[src/rtl/log_reader.sv]
// log_reader: sweeps the FIR capture BRAM from address 0 and streams each 13-bit sample out on valid/ready
//
// Ports
//   clock        system clock, rising edge
//   i_reset      synchronous active-high reset; aborts a sweep without o_done
//   i_start      1-cycle pulse starting a sweep, ignored unless idle
//   i_length     samples to read, latched on an accepted start; 0 (or >= 2**NB_ADDR) reads 2**NB_ADDR
//   o_ram_addr   BRAM read address
//   o_ram_rd_en  BRAM read enable; data is on i_ram_data the following cycle
//   i_ram_data   BRAM read data; only the low NB_SAMPLE bits are used
//   o_data       output sample, held while o_valid waits for i_ready
//   o_valid      o_data valid
//   i_ready      downstream accepts; a transfer is o_valid & i_ready
//   o_busy       sweep in progress
//   o_done       1-cycle pulse the cycle after the final transfer
//   o_peak       largest |sample| of the sweep (present only when LOG_PEAK_EN is defined)
//
// Build option: define LOG_PEAK_EN to add o_peak and its tracking logic.
module log_reader #(
  parameter int NB_ADDR   = 11,
  parameter int NB_RAM    = 32,
  parameter int NB_SAMPLE = 13
) (
  input  logic                 clock,
  input  logic                 i_reset,
  input  logic                 i_start,
  input  logic [NB_ADDR:0]     i_length,
  output logic [NB_ADDR-1:0]   o_ram_addr,
  output logic                 o_ram_rd_en,
  input  logic [NB_RAM-1:0]    i_ram_data,
  output logic [NB_SAMPLE-1:0] o_data,
  output logic                 o_valid,
  input  logic                 i_ready,
  output logic                 o_busy,
  output logic                 o_done
`ifdef LOG_PEAK_EN
  ,
  output logic [NB_SAMPLE-1:0] o_peak
`endif
);
  typedef enum logic [1:0] {IDLE, READ, DRAIN, DONE} state_t;
  localparam logic [NB_ADDR:0] ONE = {{NB_ADDR{1'b0}}, 1'b1};
  localparam logic [NB_ADDR:0] TOP = {1'b1, {NB_ADDR{1'b0}}};
  state_t state;
  logic [NB_ADDR:0] len, rd_cnt, xf_cnt;
  logic [NB_SAMPLE-1:0] buf1, smp;
  logic [1:0] cnt;
  logic [2:0] occ;
  logic pend, pop, unused_ram_bits;
  assign smp = i_ram_data[NB_SAMPLE-1:0];
  assign unused_ram_bits = ^i_ram_data[NB_RAM-1:NB_SAMPLE];
  assign o_valid = cnt != 2'd0;
  assign pop = o_valid & i_ready;
  // Occupancy counts this cycle's pop as already gone so a steady stream
  // sustains one read per cycle while a stall still caps the buffer at two.
  assign occ = {1'b0, cnt} + {2'b0, pend} - {2'b0, pop};
  assign o_ram_rd_en = state == READ && occ < 3'd2;
  always_ff @(posedge clock) begin
    if (i_reset) begin
      state      <= IDLE;
      len        <= '0;
      rd_cnt     <= '0;
      xf_cnt     <= '0;
      o_ram_addr <= '0;
      o_data     <= '0;
      buf1       <= '0;
      cnt        <= '0;
      pend       <= 1'b0;
      o_busy     <= 1'b0;
      o_done     <= 1'b0;
    end else begin
      pend   <= o_ram_rd_en;
      o_done <= 1'b0;
      // o_data is the FIFO head; buf1 is the skid slot behind it.
      if (pop)
        o_data <= cnt == 2'd2 ? buf1 : smp;
      else if (pend && cnt == 2'd0)
        o_data <= smp;
      if (pend && (cnt == 2'd2 || (cnt == 2'd1 && !pop)))
        buf1 <= smp;
      cnt <= cnt + {1'b0, pend} - {1'b0, pop};
      if (pop)
        xf_cnt <= xf_cnt + ONE;
      case (state)
        IDLE: if (i_start) begin
          len        <= (i_length == '0 || i_length[NB_ADDR]) ? TOP : i_length;
          rd_cnt     <= '0;
          xf_cnt     <= '0;
          o_ram_addr <= '0;
          o_busy     <= 1'b1;
          state      <= READ;
        end
        READ: if (o_ram_rd_en) begin
          rd_cnt <= rd_cnt + ONE;
          // The final address is left in place so a full sweep never wraps to 0.
          if (rd_cnt + ONE == len)
            state <= DRAIN;
          else
            o_ram_addr <= o_ram_addr + 1'b1;
        end
        DRAIN: if (pop && xf_cnt + ONE == len) begin
          o_busy <= 1'b0;
          o_done <= 1'b1;
          state  <= DONE;
        end
        DONE: state <= IDLE;
        default: state <= IDLE;
      endcase
    end
  end
`ifdef LOG_PEAK_EN
  logic [NB_SAMPLE-1:0] mag;
  // Unsigned magnitude: the most negative sample maps to 2**(NB_SAMPLE-1), which still fits.
  assign mag = o_data[NB_SAMPLE-1] ? -o_data : o_data;
  always_ff @(posedge clock) begin
    if (i_reset)
      o_peak <= '0;
    else if (state == IDLE && i_start)
      o_peak <= '0;
    else if (pop && mag > o_peak)
      o_peak <= mag;
  end
`endif
endmodule

[config.mk]
export PLATFORM = ihp-sg13g2
export DESIGN_NAME = log_reader
export DESIGN_NICKNAME = d
export VERILOG_FILES = /design/src/rtl/log_reader.sv
export SDC_FILE = /design/constraint.sdc
export NUM_CORES = 1
export LEC_CHECK = 0
export CAP_MARGIN = 10
export CORE_ASPECT_RATIO = 1.5
export CORE_UTILIZATION = 57
export DETAILED_ROUTE_END_ITERATION = 10
export DONT_BUFFER_PORTS = 1
export GPL_TIMING_DRIVEN = 0
export PLACE_DENSITY = 0.78
export SLEW_MARGIN = 5
export SYNTH_ARGS = -nofsm -noshare
export SYNTH_HDL_FRONTEND = slang
export SYNTH_SLANG_ARGS = --single-unit
[constraint.sdc]
create_clock -name clock -period 1.36 [get_ports clock]
set_input_delay 0.136 -clock clock [delete_from_list [all_inputs] [get_ports clock]]
set_output_delay 0.136 -clock clock [all_outputs]
set_load 0.03 [all_outputs]
### After elaboration in Yosys (flattened, before gate mapping)

Index checks and enable logic that the tools add are counted.
W data, S select, Z words.

| word-level totals | value |
|---|---|
| flip-flop bits (word level) | 80 |
| latch bits | 0 |
| RAM bits | 0 |
| ROM bits | 0 |
| bits of input ports | 48 |
| output and inout bits | 28 |
| word-level logic and storage cells | 77 |
| memories kept | 0 |

| cells by class | value |
|---|---|
| add/subtract/negate cells | 7 |
| $mul | 0 |
| div/mod/pow operators | 0 |
| $lt $le $gt $ge | 1 |
| eq/ne operators | 12 |
| shifts and indexed selects | 0 |
| multiplexer cells | 23 |
| bitwise gates (word level) | 2 |
| reductions and logical operators | 21 |

Operators with widths:

| cell | number |
|---|---|
| $mux W12 | 6 |
| $mux W13 | 3 |
| $mux W11 | 3 |
| $add A12 B1 Y12 const B | 2 |
| $eq A12 B12 Y1 | 2 |
| $pmux W12 S2 | 1 |
| $pmux W11 S2 | 1 |
| $logic_not A12 Y1 | 1 |
| $add A11 B1 Y11 const B | 1 |
| $mux W2 | 4 |
| $ne A2 B2 Y1 const B | 4 |
| $pmux W2 S4 | 1 |
| $reduce_and A4 Y1 | 2 |
| $reduce_bool A2 Y1 | 4 |
| $eq A2 B2 Y1 const B | 3 |
| $reduce_and A3 Y1 | 2 |
| $logic_and A1 B1 Y1 | 5 |
| $eq A2 B1 Y1 const B | 2 |
| $logic_not A2 Y1 | 2 |
| $add A2 B1 Y3 | 1 |
| $lt A3 B2 Y1 const B | 1 |
| $mux W1 | 3 |
| $sub A3 B1 Y3 | 1 |
| $add A2 B1 Y2 | 1 |
| 9 further kinds | 10 |

### Depth between registers and ports, before layout

Gate-level depths: netlist of run 1.

| logic depth | value |
|---|---|
| depth after elaboration | 7 |
| gate-level depth with buffers | 11 |
| gate-level depth less buffers | 9 |

### Least setup slack after synthesis of run 1

No wires, ideal clock.

| timing path | value |
|---|---|
| path kind | register to register |
| start | reg rd_cnt[3] |
| end | reg state[0] |
| arrival | 1.278 ns |
| setup slack | -0.042 ns |
| cell stages (with the launch flop) | 11 |
| period minus slack after synthesis | 1.402 ns |
| path through | dfrbpq_1 buf_8 and4_1 buf_8 nand4_1 o21ai_1 nand4_1 buf_4 buf_16 o21ai_1 a21oi_1 |

| between the ends | value |
|---|---|
| longest elaborated chain between the ends | 4 |

Ends and longest elaborated chain:

| item | RTL line | RTL |
|---|---|---|
| start: declaration | 45 | `logic [NB_ADDR:0] len, rd_cnt, xf_cnt;` |
| start signal: assignment | 94 | `rd_cnt <= rd_cnt + ONE;` |
| $add A12 B1 Y12 | 96 | `if (rd_cnt + ONE == len)` |
| $eq A12 B12 Y1 | 96 |  |
| $ne A2 B1 Y1 (no line) | -- |  |
| $reduce_and A4 Y1 (no line) | -- |  |
| end signal: assignment | 97 | `state <= DRAIN;` |
| end signal: assignment | 104 | `state <= DONE;` |
| end signal: assignment | 106 | `DONE: state <= IDLE;` |
| end: declaration | 44 | `state_t state;` |

No other way between the ends.
A chain may end at the register's enable or synchronous reset.

### Worst setup path in the final report of run 1

| timing path | value |
|---|---|
| start | reg rd_cnt[0] |
| end | reg o_ram_addr[5] |

| between the ends | value |
|---|---|
| longest elaborated chain between the ends | 4 |

Ends and longest elaborated chain:

| item | RTL line | RTL |
|---|---|---|
| $add A12 B1 Y12 | 96 |  |
| $eq A12 B12 Y1 | 96 |  |
| $ne A2 B2 Y1 (no line) | -- |  |
| $reduce_and A4 Y1 (no line) | -- |  |
| end signal: assignment | 99 | `o_ram_addr <= o_ram_addr + 1'b1;` |
| end: declaration | 28 | `output logic [NB_ADDR-1:0] o_ram_addr,` |

No other way between the ends.

==> results by group, run 1 <==
Global route
  – GR Overflow Total: 0
  – Grt Metal3 use: 13.0%
  – Gr busiest metal: Metal2
  – Metal4 usage: 0.635%
  – Initial antenna violation count: 0
  – Number of global-route vias before repair: 4,247
  – GRT Total Usage: 10.3%
  – Largest net degree at the start of global routing: 17
  – GR Util Metal2: 29.5%
  – First-pass GRT wire length: 28,900 um

Detailed routing
  – Pre-antenna DRT Iters: 5
  – Routed via count: 4,663
  – Post-Route WL: 19,600 um
  – DR WL/cell: 26.2 um
  – # DRC: 0
  – Initial DRC count: 532
  – Antenna-violating nets left: 0
  – Drt via density: 6.25

Logic synthesis
  – Xor and xnor area share after synthesis: 5.99%
  – Sequential fraction of the synthesis area: 44.9%
  – Synth Register Bits: 80
  – Simple-gate share of the synthesized area: 26.9%
  – Largest family of logic cells by synthesized area: simple AND/OR/NAND/NOR gates
  – Most used DFF post-synth: dfrbpq_1
  – Synth Instances: 570
  – Post-synthesis mux area share: 4.16%
  – Synthesized area: 0.00873 sq mm
  – YS warnings: 1
  – Avg Synthesized Cell Area: 15.3 sq um
  – Compound-gate portion of the synthesized area: 10.3%
  – Cell variety after synth: 33

Timing
  – Min Clock Period, post-route: 1.65 ns
  – Max-fanout violation count: 1
  – Setup TNS: -3.55 ns
  – Headroom to the max-slew limit: 82.5%
  – RSZ-0062 raised after global routing: true
  – Setup ws final: -0.288 ns
  – Final setup fails: 17
  – Slew @ Worst Pin: 0.439 ns
  – Final period utilization: 121%
  – Fin. Hold Viols: 0
  – Worst Skew: 0.00711 ns
  – Final Max Tran Viols: 0
  – Fmax: 0.607 GHz
  – Hold Slack: 0.0461 ns

Floorplanning
  – Tap Count: 0
  – IO Count: 76
  – Die ar.: 0.0254 sq mm
  – DIE HEIGHT: 187 um
  – Initial Utilization: 59.0%
  – FP Rows: 39
  – Die extent in x: 136 um
  – Core Region: 0.0148 sq mm

Flow run
  – Max-cap violations: 0

CTS
  – H-tree depth: 4
  – Clock-pin slew on the worst setup and hold paths: 0.03 ns
  – Clock Tree Root: buf_8
  – Clock Latency Late Sink: 0.30 ns
  – Sink Count: 80
  – Maximum clock path buffer count: 2
  – Total clock buffers created by CTS: 17
  – CTS tree: done

Final layout
  – Commonest non-fill, non-tap cell in the layout: tiehi
  – Share of post-route cells with drive strength above 1: 13.3%
  – Final-stage net count: 796
  – Most frequent cells in the layout: 80 x tiehi, 69 x nor2_1, 68 x dfrbpq_1
  – # fillers: 593
  – Synthesis-to-layout area growth: 31.1%
  – Final design utilization: 77.4%
  – Antenna diode count: 0

Critical path
  – Worst setup SP type: flop
  – Worst path required time: 1.53 ns
  – Worst EP arrival: 1.82 ns
  – Kind of critical path: reg -> reg
  – Critical Path Fanout Max: 8
  – Crit. End Element: flop

Placed design
  – Post-DP HPWL: 13,600 um
  – Number of port buffers: 0
  – Gp weighted congestion: 0.489

Pwr
  – VDD IR-drop max: 5.87 mV
  – Power Total: 6600 uW
  – PwrDens: 577 mW/mm^2
  – LEAKAGE: 0.303 uW

Run status
  – Violated checks: max-fanout violations, negative setup slack
  – Status: complete, but fails checks

Min path
  – Tightest Hold Check Type: in -> reg
-- cell type report --
| class | instances | area, sq um | area share (%) |
|---|---|---|---|
| Inverter | 26 | 147 | 1.28 |
| Timing Repair Buffer | 91 | 1210 | 10.6 |
| Sequential cell | 80 | 3940 | 34.4 |
| Buffer | 40 | 581 | 5.07 |
| Clock buffer | 17 | 749 | 6.55 |
| Tie cell | 80 | 581 | 5.07 |
| Multi-Input combinational cell | 412 | 4240 | 37.0 |
-- final timing paths --
check,endpoint,slack [ns],start,depth (start not counted)
worst min-delay path,cnt[1]$_SDFF_PP0_,0.05,i_ready,3
worst max-delay path,o_ram_addr[5]$_SDFFE_PP0P_,-0.29,rd_cnt[0]$_SDFFE_PP0P_,12
worst max register to register,o_ram_addr[5]$_SDFFE_PP0P_,-0.29,rd_cnt[0]$_SDFFE_PP0P_,12
worst min register to register,buf1[10]$_SDFFE_PP0P_,0.30,buf1[10]$_SDFFE_PP0P_,2
-- worst max-delay path, cell delays in order, from the launching register on --
cell and delay (ns):
dfrbpq_1 0.18, buf_8 0.08, and4_1 0.18, buf_8 0.09, nand3_1 0.13, xnor2_1 0.11
and4_1 0.17, nand4_1 0.16, buf_4 0.14, buf_16 0.08, buf_16 0.07, a22oi_1 0.07
a21oi_1 0.07
-- power breakdown --
part           internal, uW  switching (uW)
registers              3330             113
logic                   331             346
clock network          1760             729
-- through the flow --
| stage | setup slack, ns | instance area (sq um) | std cells |
|---|---|---|---|
| finish | -0.288 | 11400 | 746 |
| global route | -0.338 | 11400 | 746 |
| CTS | -0.190 | 11000 | 728 |
| detailed placement | -0.517 | 9470 | 671 |
| global placement | -0.178 | 9310 | 649 |
| floorplan | -0.0242 | 9310 | 649 |
-- metal layers --
layer | vias to the layer above | wire [um]
Metal4 | 2 | 1910
Metal2 | 2103 | 10700
Metal1 | 2272 | -
Metal3 | 286 | 6970
Metal5 | - | 12
-- flip-flops by register name (all words and copies together), names as in the netlist --
register and cells:
o_busy 1, rd_cnt 12, cnt 2, o_done 1, o_data 13, o_ram_addr 11
len 12, buf1 13, pend 1, xf_cnt 12, state 2
-- what timing repair did --
| item | CTS | global route |
|---|---|---|
| endpoints found under the setup margin | 47 | 47 |
| resized for setup | 48 | 53 |
| hold buffers | 24 | 0 |
| hold endpoints to repair | 24 | 0 |
| pin swaps | 27 | 35 |
| setup buffers | 27 | 21 |
-- cell families after synthesis --
kind of cell	count (synthesis)
multiplexers	20
XOR/XNOR	36
other	1
flip-flops	80
AO/OA/AOI/OAI	90
AND/OR/NAND/NOR	266
buffers and inverters	77
-- cell usage after synthesis, types with 15 or more instances --
cell type / n / area, sq um
nand2_1: 41 / 298
nor2_1: 76 / 552
buf_1: 30 / 218
nand4_1: 15 / 163
nand3_1: 31 / 281
nand2b_1: 20 / 181
xnor2_1: 23 / 334
inv_1: 26 / 142
nor3_1: 23 / 209
o21ai_1: 22 / 200
mux2_1: 20 / 363
a22oi_1: 15 / 163
dfrbpq_1: 80 / 3920
a21oi_1: 40 / 363
No activity file was read; power rests on OpenSTA's default activity.
==> inputs of run 2 (changes only) <==
--- a/config.mk
+++ b/config.mk
@@ -12,7 +12,9 @@
 export DONT_BUFFER_PORTS = 1
 export GPL_TIMING_DRIVEN = 0
 export PLACE_DENSITY = 0.78
+export SKIP_CTS_REPAIR_TIMING = 1
 export SLEW_MARGIN = 5
 export SYNTH_ARGS = -nofsm -noshare
 export SYNTH_HDL_FRONTEND = slang
 export SYNTH_SLANG_ARGS = --single-unit
+export TNS_END_PERCENT = 100
==> results by group, run 2 (synthesized netlist as in run 1, its figures left out) <==
Run status
  – Status: complete, but fails checks
  – Violated checks: max-fanout violations, negative setup slack

Timing
  – Final setup fails: 17 (unchanged)
  – Worst Skew: 0.00519 ns (-0.00192 ns)
  – Final period utilization: 119% (-2.2 points)
  – Fmax: 0.618 GHz (+1.8%)
  – Headroom to the max-slew limit: 82.2% (-0.26 points)
  – Slew @ Worst Pin: 0.445 ns (+0.00646 ns)
  – Setup TNS: -2.76 ns (+0.798 ns)
  – RSZ-0062 raised after global routing: true
  – Max-fanout violation count: 1 (unchanged)
  – Final Max Tran Viols: 0 (unchanged)
  – Fin. Hold Viols: 0 (unchanged)
  – Min Clock Period, post-route: 1.62 ns (-0.0296 ns)
  – Setup ws final: -0.258 ns (+0.0296 ns)

Final layout
  – Regs by FF count: buf1: 13 flops, o_data: 13 flops
  – Most frequent cells in the layout: 80 x tiehi, 73 x nor2_1, 72 x dfrbpq_1
  – Commonest non-fill, non-tap cell in the layout: tiehi
  – Antenna diode count: 0 (unchanged)
  – Share of post-route cells with drive strength above 1: 11.0% (-2.3 points)
  – Final-stage net count: 788 (-1.0%)
  – Synthesis-to-layout area growth: 27.4%
  – Design Area, Final: 0.0111 sq mm (-2.8%)

Floorplanning
  – Die extent in x: 136 um (unchanged)
  – Core Region: 0.0148 sq mm (unchanged)
  – Tap Count: 0 (unchanged)
  – Initial Utilization: 59.0% (unchanged)
  – DIE HEIGHT: 187 um (unchanged)
  – FP Rows: 39 (unchanged)
  – IO Count: 76 (unchanged)
  – Die ar.: 0.0254 sq mm (unchanged)

Min path
  – Hold Startpoint: i_ram_data[2]
  – Hold EP: o_data[2]$_SDFFE_PP0P_
  – Tightest Hold Check Type: in -> reg
  – Cell depth of the worst hold path: 3 (unchanged)

CTS
  – CTS tree: done
  – H-tree depth: 4 (unchanged)
  – Clock Latency Late Sink: 0.30 ns (about the same)
  – Sink Count: 80 (unchanged)
  – Maximum clock path buffer count: 2 (unchanged)
  – Total clock buffers created by CTS: 17 (unchanged)
  – Clock-pin slew on the worst setup and hold paths: 0.03 ns (about the same)
  – Clock Tree Root: buf_8

Global route
  – Initial antenna violation count: 0 (unchanged)
  – Number of global-route vias before repair: 4,076 (-4.0%)
  – First-pass GRT wire length: 27,100 um (-6.4%)
  – Largest net degree at the start of global routing: 17 (unchanged)
  – GRT Total Usage: 9.65% (-0.67 points)
  – GR Overflow Total: 0 (unchanged)

Critical path
  – Kind of critical path: reg -> reg
  – Worst path required time: 1.54 ns (about the same)
  – CP max stage cell: dfrbpq_1
  – FF-to-FF End: o_ram_addr[10]$_SDFFE_PP0P_
  – Most used cell along the critical path: nand4_1
  – Worst EP arrival: 1.80 ns (-0.02 ns)
  – CP cell instances: buf_8, and4_1, buf_8, nand4_1, buf_2, nand4_1, o21ai_1, nand4_1, buf_4, buf_8, nand4_1, mux2_1
  – Flop2flop setup slack: -0.26 ns (+0.03 ns)
  – Slowest cell delay on critical path: 0.19 ns (about the same)
  – FF-to-FF Start: rd_cnt[0]$_SDFFE_PP0P_
  – Worst R2R Path Depth: 12 (unchanged)
  – Worst setup SP type: flop
  – Critical Path Fanout Max: 6 (-2)
  – Crit. End Element: flop

Placed design
  – Gp weighted congestion: 0.489 (unchanged)
  – Placed Area: 0.00947 sq mm (unchanged)
  – Post-DP HPWL: 13,600 um (unchanged)
  – Number of port buffers: 0 (unchanged)

Detailed routing
  – Initial DRC count: 411 (-23%)
  – Metal4 WL: 1600 um (-16%)
  – # DRC: 0 (unchanged)
  – Antenna-violating nets left: 0 (unchanged)
  – Drt via density: 6.24 (-0.15%)
  – Routed via count: 4,606 (-1.2%)
  – DR WL/cell: 25.3 um (-3.5%)
  – Metal2 Wirelength: 10,300 um (-3.0%)
  – Metal3 WL post-DR: 6730 um (-3.4%)
  – Pre-antenna DRT Iters: 4 (-1)
  – Post-Route WL: 18,700 um (-4.6%)

Flow run
  – Max-cap violations: 0 (unchanged)

Pwr
  – LEAKAGE: 0.311 uW (+2.6%)
  – Power Total: 6510 uW (-1.4%)
  – VDD IR-drop max: 3.95 mV (-33%)
  – PwrDens: 585 mW/mm^2 (+1.4%)
## run 2: worst max-delay path, delay by kind of cell (launching register included)
family | cells | cell delay (ns)
AND/OR/NAND/NOR | 5 | 0.57
buffers and inverters | 5 | 0.51
flip-flops | 1 | 0.19
multiplexers | 1 | 0.16
AO/OA/AOI/OAI | 1 | 0.07
## run 2: per-layer routing
metal / track usage (%) / part of all wire [%] / vias to the layer above
Metal2: 26.8 / 55 / 2093
Metal5: 0 / 0 / -
Metal4: 1.16 / 8.5 / 0
Metal1: - / - / 2248
Metal3: 12.3 / 36 / 265
## run 2: how the worst max path moves through the flow
stage / start / end / slack [ns] / cells past startpoint
floorplan: rd_cnt[3]$_SDFFE_PP0P_ / state[0]$_SDFFE_PP0P_ / -0.02 / 11
global placement: rd_cnt[2]$_SDFFE_PP0P_ / state[0]$_SDFFE_PP0P_ / -0.18 / 10
detailed placement: pend$_SDFF_PP0_ / rd_cnt[8]$_SDFFE_PP0P_ / -0.52 / 12
CTS: pend$_SDFF_PP0_ / o_ram_rd_en / -0.60 / 10
global route: rd_cnt[0]$_SDFFE_PP0P_ / o_ram_addr[10]$_SDFFE_PP0P_ / -0.31 / 12
finish: rd_cnt[0]$_SDFFE_PP0P_ / o_ram_addr[10]$_SDFFE_PP0P_ / -0.26 / 12
## run 2: power by group
part / internal, uW / total (uW) / switching [uW]
registers: 3320 / 3440 / 115
clock network: 1760 / 2490 / 734
logic: 258 / 577 / 319
total: 5340 / 6510 / 1170
## run 2: area by class of cell
type	instances	area (sq um)
plain buffers	42	530
flip-flops and latches	80	3930
tie cells	80	581
repair buffers	81	980
multi-input cells	412	4210
fillers	636	3670
inverters	26	143
clock buffers	17	749
## run 2: stage by stage
stage	utilization, %	std cells	hold slack, ns	worst slack (ns)
floorplan	-	649	0.242	-0.0242
global placement	62.9	649	0.246	-0.178
detailed placement	64.0	671	0.247	-0.517
CTS	69.1	688	-0.0664	-0.604
global route	75.2	738	0.0546	-0.314
finish	75.2	738	0.0645	-0.258
